[config.mk]
export PLATFORM = asap7
export DESIGN_NAME = switch_ingress_fifo
export DESIGN_NICKNAME = d
export VERILOG_FILES = /design/src/rtl/switch_ingress_fifo.sv
export SDC_FILE = /design/constraint.sdc
export NUM_CORES = 1
export LEC_CHECK = 0
export BUFFER_PORTS_ARGS = -buffer_cell BUFx2_ASAP7_75t_R
export CORE_ASPECT_RATIO = 0.7
export CORE_UTILIZATION = 55
export CORNER = BC
export CTS_BUF_LIST = BUFx4_ASAP7_75t_R BUFx8_ASAP7_75t_R BUFx16f_ASAP7_75t_R
export DETAILED_ROUTE_END_ITERATION = 12
export GPL_TIMING_DRIVEN = 0
export HOLD_SLACK_MARGIN = 3.0
export PLACE_DENSITY = 0.88
export SYNTH_ARGS = -nofsm -noshare
export SYNTH_HDL_FRONTEND = slang
export SYNTH_SLANG_ARGS = --single-unit
[constraint.sdc]
# times in ps, capacitances in fF
create_clock -name clk -period 230 [get_ports clk]
set_clock_uncertainty 20 [all_clocks]
set_input_delay 46 -clock clk [delete_from_list [all_inputs] [get_ports clk]]
set_output_delay 46 -clock clk [all_outputs]
set_load 1 [all_outputs]
[src/rtl/switch_ingress_fifo.sv]
// switch_ingress_fifo
//   Buffered ingress stage in front of the two-way address switch. A producer
//   pushes {addr,data} over a valid/ready handshake into a DEPTH-entry FIFO.
//   Entries are issued to the switch as single-cycle out_vld pulses. Issue is
//   throttled by out_en and by a programmable inter-issue gap. Wrapping
//   per-destination issue counters are split at ADDR_DIV.
//
// Ports
//   clk       clock, all logic on posedge
//   rstn      synchronous active-low reset
//   in_vld    producer has a transaction
//   in_rdy    FIFO can accept (== !full)
//   in_addr   transaction address
//   in_data   transaction data
//   out_en    downstream issue enable, low stalls issue
//   out_vld   one-cycle issue strobe to switch vld
//   out_addr  issued address to switch addr
//   out_data  issued data to switch data
//   count     current occupancy, 0..DEPTH
//   full      count == DEPTH
//   empty     count == 0
//   a_cnt     issues with addr <= ADDR_DIV, wrapping
//   b_cnt     issues with addr >  ADDR_DIV, wrapping
module switch_ingress_fifo #(
  parameter int                    ADDR_WIDTH = 8,
  parameter int                    DATA_WIDTH = 16,
  parameter int                    DEPTH      = 8,
  parameter int                    GAP        = 0,
  parameter logic [ADDR_WIDTH-1:0] ADDR_DIV   = 8'h3F
) (
  input  logic                      clk,
  input  logic                      rstn,
  input  logic                      in_vld,
  output logic                      in_rdy,
  input  logic [ADDR_WIDTH-1:0]     in_addr,
  input  logic [DATA_WIDTH-1:0]     in_data,
  input  logic                      out_en,
  output logic                      out_vld,
  output logic [ADDR_WIDTH-1:0]     out_addr,
  output logic [DATA_WIDTH-1:0]     out_data,
  output logic [$clog2(DEPTH):0]    count,
  output logic                      full,
  output logic                      empty,
  output logic [15:0]               a_cnt,
  output logic [15:0]               b_cnt
);

  localparam int PW = $clog2(DEPTH);
  localparam int EW = ADDR_WIDTH + DATA_WIDTH;
  // Gap counter is at least one bit wide so GAP=0 still elaborates cleanly.
  localparam int GW = (GAP > 0) ? $clog2(GAP + 1) : 1;

  localparam logic [GW-1:0] GAP_LOAD = GW'(GAP);
  localparam logic [GW-1:0] GAP_ONE  = GW'(1);
  localparam logic [PW:0]   PTR_ONE  = (PW + 1)'(1);

  logic [EW-1:0]         mem [DEPTH];
  logic [PW:0]           wr_ptr;
  logic [PW:0]           rd_ptr;
  logic [GW-1:0]         gap_cnt;
  logic                  push;
  logic                  pop;
  logic [EW-1:0]         head;
  logic [ADDR_WIDTH-1:0] head_addr;
  logic [DATA_WIDTH-1:0] head_data;

  // Pointers carry an extra wrap bit: equal pointers mean empty, equal index
  // with differing wrap bits means full.
  assign empty  = (wr_ptr == rd_ptr);
  assign full   = (wr_ptr[PW] != rd_ptr[PW]) && (wr_ptr[PW-1:0] == rd_ptr[PW-1:0]);
  assign count  = wr_ptr - rd_ptr;
  assign in_rdy = !full;

  // in_rdy ignores a same-cycle pop, so a full FIFO never accepts.
  assign push = in_vld && !full;
  assign pop  = !empty && out_en && (gap_cnt == '0);

  assign head      = mem[rd_ptr[PW-1:0]];
  assign head_addr = head[EW-1:DATA_WIDTH];
  assign head_data = head[DATA_WIDTH-1:0];

  // Storage is deliberately not reset; a flush only moves the pointers.
  always_ff @(posedge clk) begin
    if (push) begin
      mem[wr_ptr[PW-1:0]] <= {in_addr, in_data};
    end
  end

  // The pop reads the pre-edge head, so a word written on this edge cannot
  // be issued before the next one.
  always_ff @(posedge clk) begin
    if (!rstn) begin
      wr_ptr   <= '0;
      rd_ptr   <= '0;
      gap_cnt  <= '0;
      out_vld  <= 1'b0;
      out_addr <= '0;
      out_data <= '0;
      a_cnt    <= '0;
      b_cnt    <= '0;
    end else begin
      if (push) begin
        wr_ptr <= wr_ptr + PTR_ONE;
      end
      if (pop) begin
        rd_ptr   <= rd_ptr + PTR_ONE;
        out_vld  <= 1'b1;
        out_addr <= head_addr;
        out_data <= head_data;
        gap_cnt  <= GAP_LOAD;
        if (head_addr <= ADDR_DIV) begin
          a_cnt <= a_cnt + 16'd1;
        end else begin
          b_cnt <= b_cnt + 16'd1;
        end
      end else begin
        out_vld <= 1'b0;
        // The gap drains even while out_en is low.
        if (gap_cnt != '0) begin
          gap_cnt <= gap_cnt - GAP_ONE;
        end
      end
    end
  end

endmodule
==> summary.txt, run 1 <==
Outcome
  – Status: finished, violations left
  – Failing checks: setup timing

Cells and area
  – Final Cell Area: 200 sq um
  – Commonest non-fill, non-tap cell in the layout: DFFHQNx1
  – Share of layout cells above drive strength 1: 0.371
  – Nets: 1581
  – Area grow syn2layout: 13.0%
  – Diodes inserted: 0
  – Most frequent cells in the layout: DFFHQNx1, BUFx2, AO21x1

Clock network
  – CTS Buf Count: 14
  – Worst-case clock buffer depth: 3
  – Root buffer cell: BUFx8
  – H-tree depth: 1
  – # clock sinks: 261
  – CTS tree: built
  – Later-pin clock latency in the skew report: 64 ps
  – Worst-path clk slew: 20 ps

Synthesis
  – Top cells by area, synth: DFFHQNx1, AO21x1, OA211x2
  – YS warnings: 1
  – Mapped cell area: 177 sq um
  – Top-area cell type share of the netlist area: 0.430
  – Yosys reg bits: 261
  – Synth Flop Type: DFFHQNx1
  – Post-synth top area cell: DFFHQNx1
  – Sequential fraction of the synthesis area: 0.430
  – Syn Nets: 1409
  – Gate Count Post-Synth: 1379
  – Unique masters post-synth: 37
  – Ys async rst share: 0
  – Avg Inst Size Synth: 0.128 sq um

Worst setup path
  – Startpoint types: flip-flop
  – Worst setup startpoint: rd_ptr[0]
  – Critical Path Fanout Max: 10
  – CP max-delay cell: DFFHQNx2
  – Reg2reg end: mem[3][9]
  – Largest incremental delay on the critical path: 46 ps
  – Crit path to: mem[3][9]
  – Setup CP Type: reg -> reg
  – Critical path, cell by cell: BUFx3, XOR2x2, OR3x2, NOR2x2, INVx5, AND3x4, BUFx6f, AND3x4, BUFx12f, BUFx12f, AO21x2
  – Nature of the critical path endpoint: flip-flop
  – R2R Setup Slk: -50 ps
  – R2R cell count: 11
  – Critical Path RT: 268 ps
  – Arr. time, crit path: 319 ps
  – Worst r2r src: rd_ptr[0]

Floorplan
  – Die Wd: 23.4 um
  – # rows: 55
  – # IOs: 92
  – Area of the core: 318 sq um
  – Die ar.: 398 sq um
  – Die Y: 17.0 um
  – Initial Utilization: 0.557

Min path
  – Hold path startpoint: in_data[14]
  – Hold Path Class: in -> reg

Timing
  – FMAX: 3570 MHz
  – Final hold slack: 4.49 ps
  – Final setup margin: -50.1 ps
  – Relative slew slack: 0.766
  – # setup viols final: 267
  – Max-slew violation count: 0
  – Worst-Margin Slew: 74.9 ps
  – Minimum clock period: 280 ps
  – Final worst-path cycle share: 1.22
  – Unrepaired setup endpoints after global routing: yes
  – Hold Fails Final Rpt: 0

Placed design
  – Gpl congestion: 0.598
  – Placed Instance Area: 189 sq um
  – Pre-CTS WS: -47.2 ps
  – Number of port buffers: 90
  – DP HPWL: 2930 um

Job
  – Max Cap Violations: 0

Pwr
  – Pwr Total: 4.91 mW
  – Max IR drop VDD: 11200 uV
  – Leakage Power: 139 nW
  – Power Density: 24600 nW/um^2

GRT
  – Aggregate global-route resource usage: 0.123
  – Vias in the first global route: 11800
  – First-pass GRT wire length: 6280 um
  – Gr ovfl total: 0
  – Largest net degree at the start of global routing: 28

Route
  – Vias per inst: 7.90
  – First DRT Iteration DRCs: 447
  – DR pass1 iterations: 4
  – Final WL: 4130 um
  – Drc violations: 0
  – Antenna Violating Nets Remaining: 0
  – WL/cell: 2.48 um
  – Routed via count: 13200
-- cell type report --
cell class                 count  area, sq um
multi-input combinational    844         83.6
sequential                   261         76.2
buffer                       103         12.2
timing repair buffer         156         11.8
inverter                     170         7.52
fill                        1498          118
tap                          110         3.21
clock inverter                 6        0.510
clock buffer                  17         4.80
tie                            1       0.0437
-- worst min-delay path by stage --
stage,end,slack [ps],cells after the start
2_1_floorplan,a_cnt[5],19,1
3_3_place_gp,a_cnt[5],21,1
3_5_place_dp,a_cnt[5],21,1
4_1_cts,mem[2][13],5,4
5_1_grt,mem[2][15],4,4
6_report,mem[2][14],4,4
-- per-stage QoR --
stage	TNS (ps)	cells	util
finish	-8187	1668	0.630
global route	-10148	1668	0.630
CTS	-7179	1666	0.629
detailed placement	-8748	1579	0.594
global placement	-8133	1579	0.594
floorplan	-4658	1379	-
-- sequential cells by signal, summed over array words and instances, names as in the netlist, named ones only --
signal    cells
gap_cnt       1
b_cnt        16
a_cnt        16
wr_ptr        4
out_addr      8
mem         192
out_vld       1
rd_ptr        4
out_data     16
-- critical path: cells and delay by family (launching register included) --
kind,cells,cell delay [ps]
XOR/XNOR,1,22
buffers and inverters,5,76
flip-flops,1,46
AND/OR/NAND/NOR,4,81
AO/OA/AOI/OAI,1,18
-- routing by layer --
layer / up-vias / part of all wire / wire, um / track usage
M1: 4942 / - / - / -
M2: 7036 / 0.38 / 1550 / 0.315
M3: 1096 / 0.44 / 1830 / 0.232
M4: 108 / 0.16 / 671 / 0.0383
M5: 0 / 0.020 / 81 / 0.0153
M6: 0 / 0 / 0 / 0
M7: - / 0 / 0 / 0
-- synth_stat cells, drive strengths merged, types with 4 or more instances --
library cell / instances
OR2: 5
BUF: 103
AO31: 5
INV: 170
OA211: 128
AND3: 24
XOR2: 6
NOR2: 152
AOI21: 6
OR5: 6
DFFHQN: 261
XNOR2: 4
AO21: 229
AND5: 6
OR3: 70
OAI21: 13
AND2: 12
OA21: 52
NAND2: 103
OR4: 16
-- power breakdown --
group          total, mW  switching (mW)  internal (mW)
sequential          2.47           0.241           2.23
combinational       1.23           0.486          0.744
clock               1.21           0.612          0.600
total               4.91            1.34           3.57
-- logic make-up after synthesis --
kind of cell / share of synthesized area
XOR/XNOR: 0.00907
flip-flops: 0.430
other: 0.000247
adder cells (fa/ha/maj): 0.00231
buffers and inverters: 0.101
AND/OR/NAND/NOR: 0.203
AO/OA/AOI/OAI: 0.254
-- what timing repair did --
item,4_1_cts,5_1_grt
setup buffers,11,1
pin swaps,6,4
endpoints found under the setup margin,266,267
hold endpoints to repair,202,0
gates cloned,1,1
hold buffers,52,0
gates resized for setup,25,6
Power figures use the tool's default switching activity.
==> run 2: changes to the inputs <==
--- a/constraint.sdc
+++ b/constraint.sdc
@@ -5,2 +5,2 @@
 set_output_delay 46 -clock clk [all_outputs]
-set_load 1 [all_outputs]
+set_load 5 [all_outputs]
==> summary.txt, run 2 (synthesized netlist as in run 1, its figures left out) <==
Outcome
  – Status: finished, violations left
  – Failing checks: setup timing

Cells and area
  – Area grow syn2layout: 14.0%
  – Max FFs per register: 192
  – Most frequent cells in the layout: DFFHQNx1, BUFx2, AO21x1
  – Fin util: 0.635
  – Diodes inserted: 0
  – Final std cells w/o fill: 1678
  – Commonest non-fill, non-tap cell in the layout: DFFHQNx1
  – Nets: 1590
  – Share of layout cells above drive strength 1: 0.376

Worst setup path
  – Setup CP Type: reg -> out
  – Critical Path RT: 164 ps
  – Arr. time, crit path: 215 ps
  – Critical path, cell by cell: BUFx3, XOR2x2, OR3x2, NOR2x2, INVx5, BUFx2
  – Critical Path Fanout Max: 4
  – Nature of the critical path endpoint: primary output
  – Crit path to: in_rdy
  – R2R Setup Slk: -49 ps
  – Largest incremental delay on the critical path: 45 ps
  – CP max-delay cell: DFFHQNx2
  – Worst setup startpoint: wr_ptr[0]
  – R2R cell count: 11
  – Startpoint types: flip-flop
  – Worst r2r src: rd_ptr[0]
  – Reg2reg end: mem[4][7]

Placed design
  – Pre-CTS WS: -45.4 ps
  – Gpl congestion: 0.588
  – Inst Count DP: 1579
  – Number of port buffers: 90
  – DP HPWL: 2910 um

Min path
  – Hold Path Class: in -> reg

Timing
  – Fin Setup TNS: -7852 ps
  – Final worst-path cycle share: 1.22
  – Max-slew violation count: 0
  – Final setup margin: -51.4 ps
  – Minimum clock period: 281 ps
  – Unrepaired setup endpoints after global routing: yes
  – Hold Fails Final Rpt: 0
  – FMAX: 3550 MHz
  – Relative slew slack: 0.772
  – # setup viols final: 267
  – Worst-Margin Slew: 73.1 ps

Route
  – M3 Wirelength: 1910 um
  – Final WL: 4150 um
  – Wl on M2: 1510 um
  – WL/cell: 2.47 um
  – Vias per inst: 7.87
  – Antenna Violating Nets Remaining: 0
  – M4 WL post-DR: 647 um
  – Drc violations: 0
  – DR pass1 iterations: 4
  – Routed via count: 13200
  – First DRT Iteration DRCs: 306

Floorplan
  – Initial Utilization: 0.557
  – Die Wd: 23.4 um
  – # IOs: 92
  – Die Y: 17.0 um
  – Area of the core: 318 sq um
  – # rows: 55
  – Die ar.: 398 sq um

Pwr
  – Psw: 1.37 mW
  – Power Density: 24900 nW/um^2
  – Pwr Total: 5.01 mW
  – Clock Power Share: 0.251
  – Leakage Power: 141 nW
  – Register share of total power: 0.493
  – Comb power frac: 0.256
  – Internal power: 3.65 mW
  – Max IR drop VDD: 8960 uV
  – Sw Ratio: 0.273

Job
  – Max Cap Violations: 0

Clock network
  – H-tree depth: 1
  – Worst-path clk slew: 19 ps
  – CTS tree: built
  – CTS Buf Count: 14
  – Root buffer cell: BUFx8
  – Later-pin clock latency in the skew report: 64 ps
  – Worst-case clock buffer depth: 3
  – # clock sinks: 261

GRT
  – Aggregate global-route resource usage: 0.124
  – Largest net degree at the start of global routing: 28
  – Vias in the first global route: 11800
  – Gr ovfl total: 0
  – First-pass GRT wire length: 6330 um
[run 2: timing repair]
item,in CTS,in global routing
cloned,6,0
hold buffers,51,0
endpoints found under the hold margin,202,0
endpoints found under the setup margin,267,267
pin swaps,10,4
resized for setup,42,0
setup buffers,18,0
[run 2: cell type report]
class                           count  area, sq um
Tie cell                            1       0.0437
Tap cell                          110         3.21
Multi-Input combinational cell    844         83.9
Timing Repair Buffer              165         12.7
Clock buffer                       20         5.32
Fill cell                        1518          116
Sequential cell                   261         76.2
Inverter                          170         7.52
Clock inverter                      4        0.335
Buffer                            103         12.5
[run 2: worst min-delay path by stage]
| stage | from | end | slack, ps | cells past startpoint |
|---|---|---|---|---|
| 4_1_cts | in_data[7] | mem[4][7] | 3 | 4 |
| 6_report | in_data[7] | mem[0][7] | 5 | 4 |
| 5_1_grt | in_data[7] | mem[4][7] | 5 | 4 |
| 2_1_floorplan | a_cnt[5] | a_cnt[5] | 19 | 1 |
| 3_5_place_dp | a_cnt[5] | a_cnt[5] | 21 | 1 |
| 3_3_place_gp | a_cnt[5] | a_cnt[5] | 21 | 1 |
[run 2: stage by stage]
stage                     hold slack, ps  instance area [sq um]
after CTS                           3.12                    202
after global routing                5.24                    202
final                               4.79                    202
after detailed placement            21.2                    189
after floorplan                     19.0                    179
after global placement              20.6                    189
[run 2: power groups by stage]
stage                     registers, mW  logic, mW  clock network (mW)
after floorplan                    2.51       1.07                   0
after global placement             2.53       1.19                   0
after detailed placement           2.53       1.21                   0
after CTS                          2.47       1.27                1.25
after global routing               2.49       1.33                1.30
final                              2.47       1.28                1.26
[run 2: routing by layer]
metal / part of all wire / vias to the layer above / track usage
M4: 0.16 / 106 / 0.0350
M1: - / 4961 / -
M3: 0.46 / 1133 / 0.242
M5: 0.020 / 2 / 0.0153
M2: 0.36 / 6997 / 0.309
M7: 0 / - / 0
M6: 0 / 0 / 0
[run 2: worst max-delay path, delay by kind of cell (launching register included)]
kind                      cells  cell delay [ps]
buffers and inverters         3               46
xor gates and xnor gates      1               22
DFF                           1               45
and+or+nand+nor               2               38
==> run 3: changes to the inputs <==
CORE_UTILIZATION = 60   (was 55)
CTS_BUF_LIST = BUFx16f_ASAP7_75t_R   (was BUFx4_ASAP7_75t_R BUFx8_ASAP7_75t_R BUFx16f_ASAP7_75t_R)
GPL_TIMING_DRIVEN = unset   (was 0)
PLACE_DENSITY = 0.91   (was 0.88)
clock period = 290 ps   (was 230 ps; I/O delays follow)
==> summary.txt, run 3 (synthesized netlist as in run 1, its figures left out) <==
Cells and area
  – Max FFs per register: 192
  – Nets: 1472
  – Area grow syn2layout: 6.27%
  – Diodes inserted: 0
  – Commonest non-fill, non-tap cell in the layout: DFFHQNx1
  – Share of layout cells above drive strength 1: 0.311
  – Most frequent cells in the layout: DFFHQNx1, AO21x1, INVx1

Route
  – Antenna Violating Nets Remaining: 0
  – First DRT Iteration DRCs: 460
  – Vias per inst: 7.87
  – Drc violations: 0
  – DR pass1 iterations: 4
  – WL/cell: 2.21 um
  – Final WL: 3430 um
  – Routed via count: 12200

Min path
  – Hold path startpoint: in_vld
  – Hold Path Class: in -> reg

Timing
  – Hold Fails Final Rpt: 0
  – # setup viols final: 2
  – Final setup margin: -1.76 ps
  – Unrepaired setup endpoints after global routing: yes
  – Minimum clock period: 292 ps
  – Fin Setup TNS: -2.40 ps
  – FMAX: 3430 MHz
  – Final worst-path cycle share: 1.01
  – Relative slew slack: 0.627
  – Worst-Margin Slew: 119 ps
  – Max-slew violation count: 0

Clock network
  – Root buffer cell: BUFx16f
  – H-tree depth: 1
  – CTS Buf Count: 14
  – CTS tree: built
  – Worst-path clk slew: 21 ps
  – # clock sinks: 261
  – Worst-case clock buffer depth: 3
  – Later-pin clock latency in the skew report: 56 ps

Floorplan
  – Die Wd: 22.5 um
  – # IOs: 92
  – # rows: 52
  – Die Y: 16.4 um
  – Die ar.: 369 sq um
  – Area of the core: 287 sq um
  – Initial Utilization: 0.616

Outcome
  – Status: finished, violations left
  – Failing checks: setup timing

Worst setup path
  – Startpoint types: flip-flop
  – Setup CP Type: reg -> out
  – Worst setup startpoint: rd_ptr[0]
  – Arr. time, crit path: 214 ps
  – Critical Path RT: 212 ps
  – Nature of the critical path endpoint: primary output
  – Worst r2r src: wr_ptr[0]
  – Critical Path Fanout Max: 2

Placed design
  – Pre-CTS WS: 18.5 ps
  – Gpl congestion: 0.589
  – DP HPWL: 2320 um
  – Number of port buffers: 91

Pwr
  – Max IR drop VDD: 7520 uV
  – Leakage Power: 125 nW
  – Power Density: 20600 nW/um^2

GRT
  – Aggregate global-route resource usage: 0.110
  – Vias in the first global route: 10800
  – First-pass GRT wire length: 5370 um
  – Gr ovfl total: 0
  – Largest net degree at the start of global routing: 73

Job
  – Max Cap Violations: 0
run 3: cell types whose count changed in the layout (fill, tap and decap cells not counted), sizes merged:
cell	delta
INV	+4
CKINVDC	+1
BUF	-124
AND3	+1
run 3: final timing paths:
path              slack, ps    endpoint  cells after the start
hold reg to reg          24    a_cnt[5]                      1
hold / removal            5   wr_ptr[0]                      3
setup / recovery         -2    count[2]                      7
setup reg to reg          9  mem[5][11]                     10
run 3: report_power, final:
| part | total, mW | leakage (nW) | switching, mW | internal (mW) |
|---|---|---|---|---|
| Sequential | 1.96 | 40.2 | 0.188 | 1.77 |
| Clock | 0.985 | 5.39 | 0.493 | 0.491 |
| Combinational | 0.929 | 79.8 | 0.382 | 0.547 |
run 3: layout make-up:
class | count | area (sq um)
fillers | 1342 | 99.3
multi-input cells | 845 | 83.0
flip-flops and latches | 261 | 76.1
repair buffers | 149 | 12.5
inverters | 170 | 7.51
clock buffers | 15 | 4.81
well taps | 104 | 3.03
clock inverters | 9 | 0.889
tie cells | 1 | 0.0437
run 3: worst max-delay path, cell delays in order, from the launching register on:
cell and delay (ps):
DFFHQNx1 40, BUFx3 16, INVx2 6, AND2x4 14, FAx1 19, FAx1 37
INVx1 10, BUFx3 17
run 3: repair_timing:
item | in CTS | in global routing
gates resized for setup | 6 | 0
setup endpoints to repair | 2 | 4
cloned | 0 | 1
hold buffers | 1 | 0
setup buffers | 4 | 0
hold endpoints to repair | 1 | 0
pin swaps | 4 | 2
run 3: metrics by stage:
stage / hold slack (ps) / total power, mW / std cells / cell area (sq um) / util
after floorplan: 19.0 / 2.82 / 1379 / 177 / -
after global placement: 21.2 / 2.90 / 1524 / 182 / 0.632
after detailed placement: 23.2 / 2.92 / 1524 / 182 / 0.632
after CTS: 3.21 / 3.87 / 1553 / 188 / 0.654
after global routing: 3.49 / 3.95 / 1554 / 188 / 0.654
final: 4.96 / 3.87 / 1554 / 188 / 0.654
run 3: metal layers:
| layer | global-route usage | routed length [um] | part of all wire |
|---|---|---|---|
| M2 | 0.281 | 1290 | 0.38 |
| M3 | 0.212 | 1570 | 0.46 |
| M4 | 0.0238 | 478 | 0.14 |
| M5 | 0.0166 | 84 | 0.024 |
| M6 | 0 | 0 | 0 |
| M7 | 0 | 0 | 0 |
